This run uses the IHP SG13G2 PDK with a modified .lib file. The gates' delay, capacitance and power values were changed, so the results differ from those of the original IHP SG13G2. The other PDK files (.lef, .gds, wire RC) are unchanged.

**src/rtl/ob_pkg.sv**
```systemverilog
// ob_pkg -- shared order-book types used by the table scheduler and its clients.
`default_nettype none

package ob_pkg;

  typedef logic [7:0]  uid_t;
  typedef logic [15:0] price_t;
  typedef logic [15:0] quantity_t;
  typedef logic [23:0] accum_quantity_t;

  typedef struct packed {
    uid_t      uid;
    price_t    price;
    quantity_t qty;
  } table_t;

endpackage

`default_nettype wire

```
**src/rtl/ob_tbl_sched_if.sv**
```systemverilog
// ob_tbl_sched_if -- request/response channels between order-book clients and the table scheduler.
`default_nettype none

interface ob_tbl_sched_if;

  logic                     ins_vld;
  ob_pkg::table_t           ins_tbl;
  logic                     ins_rdy;

  logic                     cxl_vld;
  ob_pkg::uid_t             cxl_uid;
  logic                     cxl_rdy;

  logic                     qry_vld;
  logic                     qry_rdy;

  logic                     cxl_rsp_vld;
  logic                     cxl_rsp_hit;
  ob_pkg::table_t           cxl_rsp_tbl;

  logic                     qry_rsp_vld;
  ob_pkg::accum_quantity_t  qry_rsp_qty;

  modport master (
    output ins_vld, ins_tbl, cxl_vld, cxl_uid, qry_vld,
    input  ins_rdy, cxl_rdy, qry_rdy,
    input  cxl_rsp_vld, cxl_rsp_hit, cxl_rsp_tbl, qry_rsp_vld, qry_rsp_qty
  );

  modport slave (
    input  ins_vld, ins_tbl, cxl_vld, cxl_uid, qry_vld,
    output ins_rdy, cxl_rdy, qry_rdy,
    output cxl_rsp_vld, cxl_rsp_hit, cxl_rsp_tbl, qry_rsp_vld, qry_rsp_qty
  );

endinterface

`default_nettype wire

```
**src/rtl/ob_tbl_sched.sv**
```systemverilog
// ob_tbl_sched -- arbitrates insert/cancel/quantity-query commands onto the order table,
// one per cycle, with starvation promotion for queries and registered responses.
`default_nettype none

module ob_tbl_sched #(
  parameter int STARVE_LIM = 8
) (
  input  wire logic                     clk,
  input  wire logic                     rst,
  ob_tbl_sched_if.slave                 req,
  input  wire logic                     head_busy,
  output logic                          tbl_insert,
  output ob_pkg::table_t                tbl_insert_tbl,
  output logic                          tbl_cancel,
  output ob_pkg::uid_t                  tbl_cancel_uid,
  input  wire logic                     tbl_cancel_hit_w,
  input  ob_pkg::table_t                tbl_cancel_hit_tbl_w,
  input  wire logic                     tbl_full_w,
  output logic                          tbl_qry_vld,
  input  wire logic                     tbl_qry_rsp_vld_r,
  input  ob_pkg::accum_quantity_t       tbl_qry_rsp_qty_r
);

  localparam logic [0:0] S_IDLE  = 1'b0;
  localparam logic [0:0] S_QWAIT = 1'b1;
  localparam logic [3:0] LIM     = 4'(STARVE_LIM);

  logic [0:0]               state_q, state_d;
  logic                     full_q;
  logic [3:0]               starve_q, starve_d;
  logic                     cxl_rsp_vld_q, cxl_rsp_hit_q;
  ob_pkg::table_t           cxl_rsp_tbl_q;
  logic                     qry_rsp_vld_q, qry_rsp_vld_d;
  ob_pkg::accum_quantity_t  qry_rsp_qty_q;

  logic open, starve, cxl_gnt, ins_gnt, qry_gnt;

  // Reset gates the grants so no requester sees ready while rst is held.
  always_comb begin
    open    = (state_q == S_IDLE) && !head_busy && !rst;
    starve  = (starve_q >= LIM) && req.qry_vld;
    cxl_gnt = open && req.cxl_vld && !starve;
    ins_gnt = open && req.ins_vld && !full_q && !req.cxl_vld && !starve;
    qry_gnt = open && req.qry_vld &&
              (starve || (!req.cxl_vld && !(req.ins_vld && !full_q)));
  end

  always_comb begin
    starve_d = starve_q;
    if (!req.qry_vld || qry_gnt) begin
      starve_d = 4'd0;
    end else if ((cxl_gnt || ins_gnt) && (starve_q != 4'hF)) begin
      starve_d = starve_q + 4'd1;
    end
  end

  // A table result seen outside QWAIT is stale and must not produce a response.
  always_comb begin
    state_d       = state_q;
    qry_rsp_vld_d = 1'b0;
    case (state_q)
      S_IDLE: begin
        if (qry_gnt) state_d = S_QWAIT;
      end
      S_QWAIT: begin
        if (tbl_qry_rsp_vld_r) begin
          state_d       = S_IDLE;
          qry_rsp_vld_d = 1'b1;
        end
      end
      default: state_d = S_IDLE;
    endcase
  end

  always_ff @(posedge clk or posedge rst) begin
    if (rst) begin
      state_q       <= S_IDLE;
      full_q        <= 1'b0;
      starve_q      <= 4'd0;
      cxl_rsp_vld_q <= 1'b0;
      cxl_rsp_hit_q <= 1'b0;
      cxl_rsp_tbl_q <= '0;
      qry_rsp_vld_q <= 1'b0;
      qry_rsp_qty_q <= '0;
    end else begin
      state_q       <= state_d;
      full_q        <= tbl_full_w;
      starve_q      <= starve_d;
      cxl_rsp_vld_q <= cxl_gnt;
      if (cxl_gnt) begin
        cxl_rsp_hit_q <= tbl_cancel_hit_w;
        cxl_rsp_tbl_q <= tbl_cancel_hit_w ? tbl_cancel_hit_tbl_w : '0;
      end
      qry_rsp_vld_q <= qry_rsp_vld_d;
      if (qry_rsp_vld_d) qry_rsp_qty_q <= tbl_qry_rsp_qty_r;
    end
  end

  assign req.cxl_rdy     = cxl_gnt;
  assign req.ins_rdy     = ins_gnt;
  assign req.qry_rdy     = qry_gnt;
  assign req.cxl_rsp_vld = cxl_rsp_vld_q;
  assign req.cxl_rsp_hit = cxl_rsp_hit_q;
  assign req.cxl_rsp_tbl = cxl_rsp_tbl_q;
  assign req.qry_rsp_vld = qry_rsp_vld_q;
  assign req.qry_rsp_qty = qry_rsp_qty_q;

  assign tbl_insert      = ins_gnt;
  assign tbl_insert_tbl  = req.ins_tbl;
  assign tbl_cancel      = cxl_gnt;
  assign tbl_cancel_uid  = req.cxl_uid;
  assign tbl_qry_vld     = qry_gnt;

endmodule

`default_nettype wire

```
**src/flat_wrapper.sv**
```systemverilog
// flat-port wrapper written by rule: the top's interface ports become plain ports
module ob_tbl_sched_flat 
#(
  parameter int STARVE_LIM = 8
)
  (clk, rst, head_busy, tbl_insert, tbl_insert_tbl, tbl_cancel, tbl_cancel_uid, tbl_cancel_hit_w, tbl_cancel_hit_tbl_w, tbl_full_w, tbl_qry_vld, tbl_qry_rsp_vld_r, tbl_qry_rsp_qty_r, req_ins_vld, req_ins_tbl, req_cxl_vld, req_cxl_uid, req_qry_vld, req_ins_rdy, req_cxl_rdy, req_qry_rdy, req_cxl_rsp_vld, req_cxl_rsp_hit, req_cxl_rsp_tbl, req_qry_rsp_vld, req_qry_rsp_qty);
  ob_tbl_sched_if req_i ();
  input  wire logic clk;
  input  wire logic rst;
  input  wire logic head_busy;
  output logic tbl_insert;
  output ob_pkg::table_t tbl_insert_tbl;
  output logic tbl_cancel;
  output ob_pkg::uid_t tbl_cancel_uid;
  input  wire logic tbl_cancel_hit_w;
  input  ob_pkg::table_t tbl_cancel_hit_tbl_w;
  input  wire logic tbl_full_w;
  output logic tbl_qry_vld;
  input  wire logic tbl_qry_rsp_vld_r;
  input  ob_pkg::accum_quantity_t tbl_qry_rsp_qty_r;
  input wire logic [$bits(req_i.ins_vld)-1:0] req_ins_vld;
  input wire logic [$bits(req_i.ins_tbl)-1:0] req_ins_tbl;
  input wire logic [$bits(req_i.cxl_vld)-1:0] req_cxl_vld;
  input wire logic [$bits(req_i.cxl_uid)-1:0] req_cxl_uid;
  input wire logic [$bits(req_i.qry_vld)-1:0] req_qry_vld;
  output wire logic [$bits(req_i.ins_rdy)-1:0] req_ins_rdy;
  output wire logic [$bits(req_i.cxl_rdy)-1:0] req_cxl_rdy;
  output wire logic [$bits(req_i.qry_rdy)-1:0] req_qry_rdy;
  output wire logic [$bits(req_i.cxl_rsp_vld)-1:0] req_cxl_rsp_vld;
  output wire logic [$bits(req_i.cxl_rsp_hit)-1:0] req_cxl_rsp_hit;
  output wire logic [$bits(req_i.cxl_rsp_tbl)-1:0] req_cxl_rsp_tbl;
  output wire logic [$bits(req_i.qry_rsp_vld)-1:0] req_qry_rsp_vld;
  output wire logic [$bits(req_i.qry_rsp_qty)-1:0] req_qry_rsp_qty;
  assign req_i.ins_vld = req_ins_vld;
  assign req_i.ins_tbl = req_ins_tbl;
  assign req_i.cxl_vld = req_cxl_vld;
  assign req_i.cxl_uid = req_cxl_uid;
  assign req_i.qry_vld = req_qry_vld;
  assign req_ins_rdy = req_i.ins_rdy;
  assign req_cxl_rdy = req_i.cxl_rdy;
  assign req_qry_rdy = req_i.qry_rdy;
  assign req_cxl_rsp_vld = req_i.cxl_rsp_vld;
  assign req_cxl_rsp_hit = req_i.cxl_rsp_hit;
  assign req_cxl_rsp_tbl = req_i.cxl_rsp_tbl;
  assign req_qry_rsp_vld = req_i.qry_rsp_vld;
  assign req_qry_rsp_qty = req_i.qry_rsp_qty;
  ob_tbl_sched #(.STARVE_LIM(STARVE_LIM)) u_core (.clk(clk), .rst(rst), .req(req_i), .head_busy(head_busy), .tbl_insert(tbl_insert), .tbl_insert_tbl(tbl_insert_tbl), .tbl_cancel(tbl_cancel), .tbl_cancel_uid(tbl_cancel_uid), .tbl_cancel_hit_w(tbl_cancel_hit_w), .tbl_cancel_hit_tbl_w(tbl_cancel_hit_tbl_w), .tbl_full_w(tbl_full_w), .tbl_qry_vld(tbl_qry_vld), .tbl_qry_rsp_vld_r(tbl_qry_rsp_vld_r), .tbl_qry_rsp_qty_r(tbl_qry_rsp_qty_r));
endmodule
```
**config.mk**
```make
export PLATFORM = ihp-sg13g2
export DESIGN_NAME = ob_tbl_sched_flat
export DESIGN_NICKNAME = d
export VERILOG_FILES = /design/src/rtl/ob_pkg.sv /design/src/rtl/ob_tbl_sched_if.sv /design/src/rtl/ob_tbl_sched.sv /design/src/flat_wrapper.sv
export SDC_FILE = /design/constraint.sdc
export NUM_CORES = 1
export LEC_CHECK = 0
export BUFFER_PORTS_ARGS = -buffer_cell sg13g2_buf_2
export CAP_MARGIN = 0
export CORE_MARGIN = 25
export CORE_UTILIZATION = 47
export DETAILED_ROUTE_END_ITERATION = 10
export GPL_TIMING_DRIVEN = 1
export LIB_FILES = /design/modified/sg13g2_stdcell_typ_1p20V_25C.lib
export PLACE_DENSITY = 0.88
export SLEW_MARGIN = 10
export SYNTH_ARGS = -nofsm -noshare
export SYNTH_HDL_FRONTEND = slang
export SYNTH_SLANG_ARGS = --single-unit
```
**constraint.sdc**
```tcl
create_clock -name clk -period 3.6 [get_ports clk]
set_clock_uncertainty 0.15 [all_clocks]
set_input_delay 0.54 -clock clk [delete_from_list [all_inputs] [get_ports clk]]
set_output_delay 0.54 -clock clk [all_outputs]
set_load 0.1 [all_outputs]
```
**ihp-sg13g2_excerpts/config.mk**
```make
# From ihp-sg13g2/config.mk (excerpt)
# A value set with ?= is a default, which the design's own settings replace.
export DONT_USE_CELLS += \
sg13g2_lgcp_1 \
sg13g2_sighold \
sg13g2_slgcp_1 \
sg13g2_dfrbp_2
export IO_PLACER_V ?= Metal2
export IO_PLACER_H ?= Metal3
export CORE_MARGIN ?= 17.5
export PLACE_DENSITY ?= 0.65
export MIN_ROUTING_LAYER    ?= Metal2
export MAX_ROUTING_LAYER    ?= Metal5
```
**ihp-sg13g2_excerpts/tech.lef**
```lef
# From ihp-sg13g2/lef/sg13g2_tech.lef (excerpt)
LAYER Metal2
  TYPE ROUTING ;
  DIRECTION VERTICAL ;
  PITCH 0.48 ;
  WIDTH 0.20 ;
END Metal2
LAYER Metal3
  TYPE ROUTING ;
  DIRECTION HORIZONTAL ;
  PITCH 0.42 ;
  WIDTH 0.20 ;
END Metal3
LAYER Metal4
  TYPE ROUTING ;
  DIRECTION VERTICAL ;
  PITCH 0.48 ;
  WIDTH 0.20 ;
END Metal4
LAYER Metal5
  TYPE ROUTING ;
  DIRECTION HORIZONTAL ;
  PITCH 0.42 ;
  WIDTH 0.20 ;
END Metal5
# From ihp-sg13g2/lef/sg13g2_stdcell.lef (excerpt)
SITE CoreSite
  CLASS CORE ;
  SIZE 0.48 BY 3.78 ;
END CoreSite
```
**ihp-sg13g2_excerpts/setRC.tcl**
```tcl
# From ihp-sg13g2/setRC.tcl (excerpt)
# kohm/um and pF/um, for estimates until the routed wires are extracted.
set_layer_rc -layer Metal2 -resistance 2.53519E-03 -capacitance 1.69121E-04
set_layer_rc -layer Metal3 -resistance 1.54329E-03 -capacitance 1.82832E-04
set_layer_rc -layer Metal4 -resistance 6.31424E-04 -capacitance 1.66454E-04
set_layer_rc -layer Metal5 -resistance 6.84051E-04 -capacitance 8.57431E-05
set_wire_rc -signal -resistance 2.07259E-03 -capacitance 1.73072E-04
set_wire_rc -clock -resistance 2.48603E-03 -capacitance 1.44812E-04
```
**ihp-sg13g2_excerpts/modified/cells.lib**
```liberty
/* Modified .lib (not the original IHP SG13G2 values) */
/* Excerpt of the modified library that the flow read. It holds, for a selection of cell families,
   the type with the most instances after synthesis of run 1. It also covers part of the worst setup
   path after synthesis of run 1. Some of that path's arcs have their delay table, with only the
   index points near the path's slews and loads. Further tables are examples, with their first few
   index points only. Other cells, attributes and tables are omitted. */
/* /design/modified/sg13g2_stdcell_typ_1p20V_25C.lib (modified) */
library (sg13g2_stdcell_typ_1p20V_25C) {
  delay_model : table_lookup;
  capacitive_load_unit (1,pf);
  leakage_power_unit : "1pW";
  time_unit : "1ns";
  voltage_unit : "1V";
  nom_voltage : 1.2;
  power_lut_template (POWER_7x7ds1) {
    variable_1 : input_transition_time;
    variable_2 : total_output_net_capacitance;
  }
  lu_table_template (TIMING_DELAY_7x7ds1) {
    variable_1 : input_net_transition;
    variable_2 : total_output_net_capacitance;
  }
  power_lut_template (passive_POWER_7x1ds1) {
    variable_1 : input_transition_time;
  }
  cell (sg13g2_a21oi_1) {
    area : 9.072;
    cell_leakage_power : 133.938;
    pin (Y) {
      direction : "output";
      function : "!((A1*A2)+B1)";
      timing () {
        related_pin : "A1";
        timing_sense : negative_unate;
        timing_type : combinational;
        cell_rise (TIMING_DELAY_7x7ds1) {
          index_1 ("0.0186, 0.0966, 0.174");
          index_2 ("0.001, 0.0234");
          values ( \
            "0.0304916, 0.116157", \
            "0.0472211, 0.137255", \
            "0.0563788, 0.154994" \
          );
        }
      }
    }
    pin (A1) {
      direction : "input";
      capacitance : 0.00289336;
    }
    pin (A2) {
      direction : "input";
      capacitance : 0.00292751;
    }
    pin (B1) {
      direction : "input";
      capacitance : 0.00276316;
    }
  }
  cell (sg13g2_and2_1) {
    area : 9.072;
    cell_leakage_power : 149.995;
    pin (X) {
      direction : "output";
      function : "(A*B)";
      timing () {
        related_pin : "A";
        timing_sense : positive_unate;
        timing_type : combinational;
        cell_rise (TIMING_DELAY_7x7ds1) {
          index_1 ("0.0186, 0.0966");
          index_2 ("0.001, 0.0234, 0.039");
          values ( \
            "0.0550269, 0.112118, 0.148392", \
            "0.0817444, 0.139643, 0.175854" \
          );
        }
      }
    }
    pin (A) {
      direction : "input";
      capacitance : 0.00264426;
    }
    pin (B) {
      direction : "input";
      capacitance : 0.00263756;
    }
  }
  cell (sg13g2_buf_1) {
    area : 7.2576;
    cell_leakage_power : 130.174;
    pin (X) {
      direction : "output";
      function : "A";
      timing () {
        related_pin : "A";
        timing_sense : positive_unate;
        timing_type : combinational;
        cell_rise (TIMING_DELAY_7x7ds1) {
          index_1 ("0.6408, 1.263, 2.5074");
          index_2 ("0.039, 0.0648, 0.108");
          values ( \
            "0.210324, 0.261819, 0.347921", \
            "0.257906, 0.308989, 0.395208", \
            "0.326506, 0.378234, 0.464702" \
          );
        }
        cell_fall (TIMING_DELAY_7x7ds1) {
          index_1 ("0.0186, 0.0966");
          index_2 ("0.001, 0.0234");
          values ( \
            "0.0379428, 0.0776815", \
            "0.0615465, 0.102338" \
          );
        }
      }
    }
    pin (A) {
      direction : "input";
      capacitance : 0.00219549;
    }
  }
  cell (sg13g2_dfrbpq_1) {
    area : 48.9888;
    cell_leakage_power : 561.568;
    pin (Q) {
      direction : "output";
      function : "IQ";
      timing () {
        related_pin : "CLK";
        timing_sense : non_unate;
        timing_type : rising_edge;
        cell_rise (TIMING_DELAY_7x7ds1) {
          index_1 ("0.0186, 0.0966, 0.174");
          index_2 ("0.001, 0.0234, 0.039");
          values ( \
            "0.181322, 0.257005, 0.307252", \
            "0.224904, 0.301254, 0.351635", \
            "0.25468, 0.33089, 0.381258" \
          );
        }
      }
    }
    pin (CLK) {
      direction : "input";
      capacitance : 0.00276968;
      internal_power () {
        rise_power (passive_POWER_7x1ds1) {
          index_1 ("0.0186, 0.0966, 0.174");
          values ( \
            "0.00817463, 0.00788877, 0.00790831" \
          );
        }
      }
    }
    pin (D) {
      direction : "input";
      capacitance : 0.00141962;
    }
    pin (RESET_B) {
      direction : "input";
      capacitance : 0.00508666;
    }
    ff (IQ,IQN) {
      clear : "RESET_B'";
      clocked_on : "CLK";
      next_state : "D";
    }
  }
  cell (sg13g2_inv_1) {
    area : 5.4432;
    cell_leakage_power : 95.7649;
    pin (Y) {
      direction : "output";
      function : "!(A)";
      timing () {
        related_pin : "A";
        timing_sense : negative_unate;
        timing_type : combinational;
        cell_rise (TIMING_DELAY_7x7ds1) {
          index_1 ("0.0186, 0.0966, 0.174");
          index_2 ("0.001, 0.0234");
          values ( \
            "0.0164518, 0.0679175", \
            "0.0318667, 0.101903", \
            "0.0395674, 0.128824" \
          );
        }
      }
    }
    pin (A) {
      direction : "input";
      capacitance : 0.00312552;
    }
  }
  cell (sg13g2_mux2_1) {
    area : 18.144;
    cell_leakage_power : 226.632;
    pin (X) {
      direction : "output";
      function : "(!S*A0)+(S*A1)";
      timing () {
        related_pin : "A0";
        timing_sense : positive_unate;
        timing_type : combinational;
        cell_rise (TIMING_DELAY_7x7ds1) {
          index_1 ("0.0186, 0.0966");
          index_2 ("0.001, 0.0234, 0.039");
          values ( \
            "0.0536561, 0.101618, 0.131766", \
            "0.0777754, 0.125964, 0.156177" \
          );
        }
      }
      internal_power () {
        related_pin : "S";
        rise_power (POWER_7x7ds1) {
          index_1 ("0.0186, 0.0966");
          index_2 ("0.001, 0.0234");
          values ( \
            "0.00816909, 0.00851163", \
            "0.00808689, 0.00841206" \
          );
        }
      }
    }
    pin (A0) {
      direction : "input";
      capacitance : 0.00272494;
    }
    pin (A1) {
      direction : "input";
      capacitance : 0.00282692;
    }
    pin (S) {
      direction : "input";
      capacitance : 0.0049493;
    }
  }
  cell (sg13g2_nand2_1) {
    area : 7.2576;
    cell_leakage_power : 147.055;
    pin (Y) {
      direction : "output";
      function : "!(A*B)";
      timing () {
        related_pin : "A";
        timing_sense : negative_unate;
        timing_type : combinational;
        cell_rise (TIMING_DELAY_7x7ds1) {
          index_1 ("0.0186, 0.0966, 0.174");
          index_2 ("0.001, 0.0234, 0.039");
          values ( \
            "0.0249898, 0.0955463, 0.143106", \
            "0.0480762, 0.142464, 0.19172", \
            "0.0595972, 0.179639, 0.234777" \
          );
        }
      }
      internal_power () {
        related_pin : "B";
        rise_power (POWER_7x7ds1) {
          index_1 ("0.0186, 0.0966, 0.174");
          index_2 ("0.001, 0.0234");
          values ( \
            "0.00157288, 0.00169185", \
            "0.00144987, 0.00158208", \
            "0.00154368, 0.00153236" \
          );
        }
      }
    }
    pin (A) {
      direction : "input";
      capacitance : 0.00331882;
    }
    pin (B) {
      direction : "input";
      capacitance : 0.00342484;
    }
  }
  cell (sg13g2_nor2_1) {
    area : 7.2576;
    cell_leakage_power : 82.9235;
    pin (Y) {
      direction : "output";
      function : "!(A+B)";
    }
    pin (A) {
      direction : "input";
      capacitance : 0.00343597;
    }
    pin (B) {
      direction : "input";
      capacitance : 0.00329854;
    }
  }
  cell (sg13g2_nor4_1) {
    area : 10.8864;
    pin (Y) {
      direction : "output";
      function : "!(A+B+C+D)";
      timing () {
        related_pin : "B";
        timing_sense : negative_unate;
        timing_type : combinational;
        cell_rise (TIMING_DELAY_7x7ds1) {
          index_1 ("0.0186, 0.0966, 0.174");
          index_2 ("0.0648, 0.108");
          values ( \
            "0.717026, 1.13765", \
            "0.739728, 1.16085", \
            "0.757762, 1.17877" \
          );
        }
      }
    }
    pin (A) {
      direction : "input";
      capacitance : 0.00337503;
    }
    pin (B) {
      direction : "input";
      capacitance : 0.00339339;
    }
    pin (C) {
      direction : "input";
      capacitance : 0.00335873;
    }
    pin (D) {
      direction : "input";
      capacitance : 0.00320083;
    }
  }
  cell (sg13g2_o21ai_1) {
    area : 9.072;
    cell_leakage_power : 234.284;
    pin (Y) {
      direction : "output";
      function : "!((A1+A2)*B1)";
      timing () {
        related_pin : "A1";
        timing_sense : negative_unate;
        timing_type : combinational;
        cell_rise (TIMING_DELAY_7x7ds1) {
          index_1 ("0.0186, 0.0966, 0.174");
          index_2 ("0.001, 0.0234");
          values ( \
            "0.0695152, 0.232572", \
            "0.0991622, 0.266273", \
            "0.118439, 0.295116" \
          );
        }
      }
    }
    pin (A1) {
      direction : "input";
      capacitance : 0.00404586;
    }
    pin (A2) {
      direction : "input";
      capacitance : 0.00400872;
    }
    pin (B1) {
      direction : "input";
      capacitance : 0.00385156;
    }
  }
  cell (sg13g2_or3_2) {
    area : 14.5152;
    cell_leakage_power : 281.135;
    pin (X) {
      direction : "output";
      function : "(A+B+C)";
      timing () {
        related_pin : "A";
        timing_sense : positive_unate;
        timing_type : combinational;
        cell_fall (TIMING_DELAY_7x7ds1) {
          index_1 ("0.0186, 0.0966, 0.174");
          index_2 ("0.001, 0.0468");
          values ( \
            "0.133686, 0.20626", \
            "0.155506, 0.228553", \
            "0.171766, 0.24508" \
          );
        }
      }
    }
    pin (A) {
      direction : "input";
      capacitance : 0.00261155;
    }
    pin (B) {
      direction : "input";
      capacitance : 0.00254676;
    }
    pin (C) {
      direction : "input";
      capacitance : 0.00242068;
    }
  }
}
```
# results with the modified .lib
The excerpt's cells in the synthesized netlist of run 1:

Instances and area
* nand2_1: number 84, area of all instances 609.6 um^2
* dfrbpq_1: number 73, area of all instances 3576.2 um^2
* buf_1: number 59, area of all instances 428.2 um^2
* o21ai_1: number 42, area of all instances 381.0 um^2
* mux2_1: number 25, area of all instances 453.6 um^2
* inv_1: number 7, area of all instances 38.1 um^2
* a21oi_1: number 3, area of all instances 27.2 um^2
* nor2_1: number 3, area of all instances 21.8 um^2
* and2_1: number 2, area of all instances 18.1 um^2
* or3_2: number 1, area of all instances 14.5 um^2
* nor4_1: number 1, area of all instances 10.9 um^2
* types not in the excerpt (10): number 21, area of all instances 339.2 um^2
* total: number 321, area of all instances 5918.5 um^2

Slew, load and delay along the worst setup path after synthesis of run 1:

Ideal clock, no wire load.

* path kind: input to output
* input arrival: 0.5400 ns

Arcs
* or3_2: pins A -> X, transitions fall -> fall, slew at the input 0.0000 ns, fanout 1, load 0.0022 pF, arc delay 0.1303 ns
* buf_1: pins A -> X, transitions fall -> fall, slew at the input 0.0318 ns, fanout 7, load 0.0227 pF, arc delay 0.0806 ns
* nor4_1: pins B -> Y, transitions fall -> rise, slew at the input 0.0560 ns, fanout 2, load 0.1022 pF, arc delay 1.0925 ns
* buf_1: pins A -> X, transitions rise -> rise, slew at the input 1.4177 ns, fanout 1, load 0.1000 pF, arc delay 0.3879 ns

* data arrival time: 2.2313 ns
* data required time: 2.9100 ns
* slack: 0.6787 ns

# results with the modified .lib
==> summary by stage, run 1 <==
Clock network
The H-tree was split into 4 levels. The clock reaches the later pin of the worst-skew pair after 0.23 ns. In this run the clock root is driven by a buf_4. The maximum number of buffers from clock root to sink is 2. The number of gates resized after cts is 0. The post-CTS clock slew at the launch and capture registers of the worst setup and hold paths is 0.02 ns. Clock tree synthesis inserted a total of 17 buffers. The clock net in this run drives a total of 73 sinks.

Post-CTS timing repair inserted 0 buffers for setup. The number of buffers added to fix hold violations after cts is 0. TritonCTS built the clock tree.

Timing
Dividing the final minimum period by the clock period gives 0.586. The number of pins with negative max-slew slack in the final report is 0. For the pin with the worst max-slew slack, the measured transition is 0.427 ns.

In this run the tightest slew margin relative to its limit is 0.830. Setup repair after global routing left no endpoint under its margin. The number of setup violations in the final report is 0. The accumulated negative setup slack is 0 ns. The max-fanout violation count is 1. The minimum clock period after layout is 2.11 ns.

The highest attainable clock frequency is 0.474 GHz. The final hold violation count is 0.

Critical path
The worst register-to-register path has a setup slack of 2.00 ns. The destination of the worst register-to-register timing path is u_core.req.cxl_rsp_tbl[29]. The endpoint arrival time on the critical path is 1.42 ns. For the worst flop-to-flop path, the logic depth is 6.

The worst setup path is launched from an input pin. The critical path capture point type is a primary output. The critical path is of the in -> out type. In this run the worst path has a maximum fanout of 8. Data on the critical path is required at its endpoint by 2.91 ns.

In this run the critical register-to-register path is launched from u_core.state_q.

Power and ir drop
The part of the total power dissipated in combinational logic is 0.340. The design internal power is 1.40 mW. The clock network power share is 0.222.

For this design the static power due to leakage is 350 nW. For this design the total switching power over the nets is 0.911 mW. The share of total power dissipated in sequential elements is 0.439. The switching share of total power is 0.395. The total power divided by cell area is 318 mW/mm^2. The maximum resistive drop on vdd is 7.49 mV.

Detailed routing
The post-route antenna net violation count is 0. The wire length per cell after detailed routing is 31.1 um. The count of routing violations after the opening detailed-route iteration is 121.

After detailed routing, the number of vias per cell comes to 5.64. The post-route DRC violation count is 0. Detailed routing inserted a total of 2559 vias. The final layout contains routed wiring with a total length of 14.1 mm. The total iterations of the first detailed-routing run is 4.

Finish
The library cell used most frequently in the layout, excluding fill and tap cells, is buf_2. Leaving out fill and tap cells, the most frequent cells in the layout are buf_2 (145), nand2_1 (84), dfrbpq_1 (73), o21ai_1 (42), buf_1 (32). The area growth from synthesis to layout is 22.7%. The number of fill cells is 622. The fraction of layout instances using a drive strength above 1 is 0.366.

The number of antenna diodes in the final layout is 0. The multi-input combinational cells in the finished layout cover a total of 0.00167 sq mm. After routing the design area is 0.00726 sq mm. The sequential cells in the finished layout cover a total of 0.00358 sq mm. The final net count is 570.

Die
The floorplan has 29 rows. The die outline area is 0.0263 sq mm. For this configuration, the core starts out at a cell density of 0.485. The flow inserted 0 tap cells. The core area is 0.0122 sq mm. The horizontal die dimension is 162 um. The total I/O pin count is 242. The chip height is 162 um.

Outcome
The checks that failed: max-fanout violations. The run finished, with violations left.

Logic synthesis
Synthesis produced a netlist whose cell count is 321. The number of different library cells in the post-synthesis netlist is 21. The netlist area before placement is 0.00592 sq mm. After synthesis, the mean cell area works out to 18.4 sq um.

Synthesis produced a netlist with a net count of 442. The share of the yosys chip area belonging to registers is 0.604. The warning count from the yosys run is 1. The area share of the largest cell type after synthesis is 0.604.

Summed over all instances, the cell type with the most area after synthesis is dfrbpq_1. After synthesis the netlist holds a flip-flop and latch count of 73. Sorting the synthesized cells by area gives the leading types as dfrbpq_1 (60%), nand2_1 (10%), mux2_1 (7.7%).

GRT
The wire length of the first global-routing pass is 20.2 mm. The number of global-route vias before repair was 2678. The number of antenna violations at the first check in global routing is 0.

The total overflow left after global routing is 0. The largest net degree at the start of global routing is 17. In the global route stage, overall resource usage came out at 0.0713.

Place
The routability congestion estimate from global placement is 0.598. The placed instances occupy a cell area of 0.00683 sq mm. Input and output buffers added on the ports amount to 145. The HPWL after detailed placement is 11.6 mm.

Worst hold path
In this run the worst hold path is classified as reg -> reg. Along the worst hold path, the cell count comes to 1. The endpoint with the worst hold slack is u_core.req.qry_rsp_qty[15]. The beginning of the worst hold path is u_core.req.qry_rsp_qty[15].

Flow run
Across the run, the number of max-cap violations was 0.
flip-flops by register name, indices dropped and copies added (netlist names):
| register | cells |
|---|---|
| u_core.req.cxl_rsp_tbl | 40 |
| u_core.req.qry_rsp_qty | 24 |
| u_core.starve_q | 4 |
| u_core.full_q | 1 |
| u_core.req.cxl_rsp_hit | 1 |
| u_core.req.cxl_rsp_vld | 1 |
| u_core.req.qry_rsp_vld | 1 |
| u_core.state_q | 1 |
stage by stage:
step                      hold WS [ns]  cells  power, mW  worst slack [ns]   util
after floorplan                  0.163    321       1.73             0.679      -
after global placement           0.157    430       1.79              1.46  0.560
after detailed placement         0.157    430       1.80              1.44  0.560
after CTS                        0.167    454       2.32              1.44  0.595
after global routing             0.173    454       2.39              1.36  0.595
final                            0.165    454       2.31              1.49  0.595
layer usage:
layer	wire, um	track usage	vias up	part of all wire
Metal2	7220	0.172	1185	0.51
Metal1	-	-	1316	-
Metal3	6650	0.116	58	0.47
Metal5	0	0	-	0
Metal4	246	0.00277	0	0.017
critical path, stage by stage:
cell,delay [ns]
buf_2,0.05
nor3_2,0.12
nand3b_1,0.40
inv_1,0.13
buf_2,0.18
cells in the mapped netlist:
cell	n
dfrbpq_1	73
and2_1	2
nor3_2	1
nand2_1	84
nand3b_1	2
a22oi_1	2
mux2_1	25
a21oi_2	1
nor4_1	1
or3_2	1
nand2b_1	2
nor2_1	3
buf_4	1
buf_8	8
o21ai_1	42
nand4_1	1
nor3_1	2
nand2_2	1
a21oi_1	3
inv_1	7
buf_1	59
worst max-delay path by stage:
stage | endpoint | depth (start not counted) | from | slack (ns)
floorplan | tbl_insert | 4 | head_busy | 0.68
global placement | tbl_cancel | 5 | head_busy | 1.46
detailed placement | tbl_cancel | 5 | rst | 1.44
CTS | tbl_cancel | 5 | rst | 1.44
global route | tbl_cancel | 5 | rst | 1.36
finish | tbl_cancel | 5 | head_busy | 1.49
power by group through the flow:
stage	Clock [mW]	Sequential, mW	Combinational, mW
2_1_floorplan	0	1.52	0.208
3_3_place_gp	0	1.01	0.780
3_5_place_dp	0	1.01	0.787
4_1_cts	0.520	1.01	0.791
5_1_grt	0.552	1.02	0.815
6_report	0.511	1.01	0.784
area by class of cell:
type                            instances  area share
Clock buffer                           17      0.0539
Clock inverter                          7     0.00524
Inverter                                7     0.00524
Multi-Input combinational cell        173       0.230
Sequential cell                        73       0.492
Timing Repair Buffer                  177       0.213
cell families after synthesis:
| group | share of synthesized area |
|---|---|
| AO/OA/AOI/OAI | 0.0751 |
| multiplexers | 0.0766 |
| AND/OR/NAND/NOR | 0.131 |
| flip-flops | 0.604 |
| buffers and inverters | 0.113 |
Power figures use the tool's default switching activity.
==> inputs of run 2 (changes only) <==
--- a/config.mk
+++ b/config.mk
@@ -8,11 +8,11 @@
 export BUFFER_PORTS_ARGS = -buffer_cell sg13g2_buf_2
 export CAP_MARGIN = 0
 export CORE_MARGIN = 25
-export CORE_UTILIZATION = 47
+export CORE_UTILIZATION = 39
 export DETAILED_ROUTE_END_ITERATION = 10
 export GPL_TIMING_DRIVEN = 1
 export LIB_FILES = /design/modified/sg13g2_stdcell_typ_1p20V_25C.lib
-export PLACE_DENSITY = 0.88
+export PLACE_DENSITY = 0.78
 export SLEW_MARGIN = 10
 export SYNTH_ARGS = -nofsm -noshare
 export SYNTH_HDL_FRONTEND = slang
==> constraint.sdc (replaced) <==
create_clock -name clk -period 1.7 [get_ports clk]
set_clock_uncertainty 0.15 [all_clocks]
set_input_delay 0.255 -clock clk [delete_from_list [all_inputs] [get_ports clk]]
set_output_delay 0.255 -clock clk [all_outputs]
set_load 0.1 [all_outputs]
# results with the modified .lib
==> summary by stage, run 2 (synthesized netlist as in run 1, its figures left out) <==
Critical path
The standard cell with the maximum stage delay on the critical path is dfrbpq_1 (was nand3b_1). Critical Path, Cell by Cell: nor3_2 > nand3b_1 > inv_1 > buf_2 (was buf_2 > nor3_2 > nand3b_1 > inv_1 > buf_2). The worst setup path category is reg -> out (was in -> out).

The endpoint arrival time on the critical path is 1.13 ns (was 1.42 ns). The delay of the slowest critical-path stage is 0.25 ns (was 0.40 ns). The critical path capture point type is a primary output (unchanged). The startpoint kind of the worst setup timing path is a flip-flop (was input pin).

The maximum fanout encountered on the critical timing path was 4 (was 8). The data required time of the worst path is 1.29 ns (was 2.91 ns).

Detailed routing
The wire length per cell after detailed routing was 31.1 um (about the same). The post-route antenna net violation count is 0 (unchanged). The count of routing violations after the opening detailed-route iteration is 102 (was 121).

The via count is 2541 (was 2559). The final wirelength was 14.2 mm (was 14.1 mm). The post-route DRC violation count is 0 (unchanged). The via-per-instance ratio was 5.56 (was 5.64).

The total iterations of the first detailed-routing run was 4 (unchanged).

Power and ir drop
The maximum resistive drop on vdd was 8.55 mV (was 7.49 mV). The leakage power figure is 484 nW (was 350 nW). The total power divided by cell area is 666 mW/mm^2 (was 318 mW/mm^2).

GRT
The number of global-route vias before repair is 2645 (was 2678). The wire length of the first global-routing pass is 20.7 mm (was 20.2 mm). The largest net degree at the start of global routing is 17 (unchanged). The leftover overflow at the end of global routing is 0 (unchanged). The global-route usage over all layers is 0.0630 (was 0.0713).

The number of antenna violations at the first check in global routing is 0 (unchanged).

Place
The routability congestion estimate from global placement came to 0.574 (was 0.598). The post-placement cell count is 432 (was 430). The count of buffers inserted at the top-level ports is 145 (unchanged). The post-DP HPWL is 11.9 mm (was 11.6 mm). The placed instance area is 0.00687 sq mm (was 0.00683 sq mm).

Die
The number of rows created at floorplan is 32 (was 29). The chip height is 173 um (was 162 um). The die outline area came to 0.0300 sq mm (was 0.0263 sq mm). The core area came to 0.0148 sq mm (was 0.0122 sq mm). The number of well-tap cells placed is 0 (unchanged). The total I/O pin count is 242 (unchanged). The initial cell density of the core is 0.400 (was 0.485).

The horizontal die dimension is 173 um (was 162 um).

Outcome
Failing checks: max-fanout violations (unchanged). Status: finished, violations left (unchanged).

Flow run
The max capacitance violation total is 0 (unchanged).

Clock network
The number of buffers added to fix hold violations after cts was 1 (was 0). The total number of H-tree levels is 4 (unchanged). The number of gates resized after cts is 0 (unchanged). The clock tree root buffer cell is buf_4 (unchanged).

The number of clock sinks is 73 (unchanged). The CTS tree was built (unchanged). The post-CTS clock slew at the launch and capture registers of the worst setup and hold paths is 0.02 ns (about the same). The maximum number of buffers from clock root to sink is 2 (unchanged). The total clock buffers created by CTS is 17 (unchanged). The worst-skew pair later-pin latency was 0.22 ns (was 0.23 ns). The post-CTS setup-driven buffer insertion count came to 0 (unchanged).

Worst hold path
The type of the most critical hold path is in -> reg (was reg -> reg).

Finish
The fraction of the core area covered by cells at the end of the flow is 0.494 (was 0.595). The number of fill cells is 857 (was 622). The register cell area after layout is 0.00358 sq mm (unchanged).

The area used by multi-input combinational logic is 0.00169 sq mm (was 0.00167 sq mm). Leading cell types in the layout, fill and taps excluded: buf_2 (146), nand2_1 (84), dfrbpq_1 (73), o21ai_1 (42), buf_1 (33) (was buf_2 (145), nand2_1 (84), dfrbpq_1 (73), o21ai_1 (42), buf_1 (32)). The final net count came to 573 (was 570). The layout-stage area growth over the synthesis result is 23.5% (was 22.7%).

The number of flip-flops in the largest register is 40 (unchanged). The final antenna diode count was 0 (unchanged). The final non-filler cell area is 0.00731 sq mm (was 0.00726 sq mm). The fraction of layout instances using a drive strength above 1 is 0.370 (was 0.366). The most frequent standard cell in the layout excluding fill and tap cells is buf_2 (unchanged). The number of non-filler instances in the completed layout is 457 (was 454).

Timing
The accumulated negative setup slack is 0 ns (unchanged). The number of pins with negative max-slew slack in the final report was 0 (unchanged). The routed design could run at a clock period as short as 1.53 ns. The fraction of the cycle the final worst path needs is 0.901.

The max-fanout violation count is 1 (unchanged). The max-slew headroom at the worst pin is 0.910 (was 0.830). The final hold violation count is 0 (unchanged). RSZ-0062 raised after global routing: no (unchanged). The transition time of the tightest slew-check pin is 0.225 ns (was 0.427 ns). Static timing analysis puts the maximum clock frequency at 0.653 GHz. The number of setup violations in the final report is 0 (unchanged).
## run 2: cell types whose count changed in the layout (fill, tap and decap cells not counted)
| cell | previous run | this run |
|---|---|---|
| nor4_2 | 0 | 1 |
| buf_1 | 32 | 33 |
| nor2_2 | 0 | 1 |
| nor4_1 | 1 | 0 |
| buf_2 | 145 | 146 |
| nor2_1 | 3 | 2 |
| dlygate4sd3_1 | 0 | 1 |
## run 2: path summary, 6_finish.rpt
| kind | startpoint | to | slack, ns | cells after the start |
|---|---|---|---|---|
| max in group asynchronous | rst | u_core.req.cxl_rsp_tbl[39] | 0.82 | 4 |
| min in group asynchronous | rst | u_core.starve_q[3] | 0.31 | 3 |
| worst max-delay path | u_core.state_q | req_cxl_rdy | 0.17 | 4 |
| worst min register to register | u_core.req.qry_rsp_qty[7] | u_core.req.qry_rsp_qty[7] | 0.16 | 1 |
| worst max register to register | u_core.state_q | u_core.req.cxl_rsp_tbl[38] | 0.31 | 7 |
| worst min-delay path | tbl_qry_rsp_qty_r[23] | u_core.req.qry_rsp_qty[23] | 0.03 | 2 |
## run 2: metrics by stage
stage          power (mW)  worst slack (ns)  hold WS, ns
6_report             4.87             0.168       0.0344
5_1_grt              5.06            0.0395       0.0117
3_5_place_dp         3.81             0.230        0.156
2_1_floorplan        3.66          -0.00455        0.142
4_1_cts              4.92             0.116       0.0166
3_3_place_gp         3.79             0.312        0.156
## run 2: critical path, delay by kind of cell (launching register included)
| kind | cells | cell delay [ns] |
|---|---|---|
| buffers and inverters | 2 | 0.27 |
| DFF | 1 | 0.25 |
| and+or+nand+nor | 2 | 0.38 |
## run 2: where the power goes
part	switching [mW]	internal, mW
sequential	0.103	2.03
clock	0.455	0.626
combinational	1.36	0.297
total	1.92	2.96
## run 2: area by class of cell
type                       instances  share of cell area
sequential                        73               0.489
multi-input combinational        173               0.231
timing repair buffer             180               0.216
clock buffer                      17              0.0536
clock inverter                     7             0.00521
inverter                           7             0.00521
## run 2: routing by layer
layer,part of all wire,GRT usage,routed length [um],vias to the layer above
Metal4,0.012,0.00219,176,0
Metal2,0.51,0.146,7240,1170
Metal1,-,-,-,1329
Metal3,0.48,0.108,6780,42
Metal5,0,0,0,-
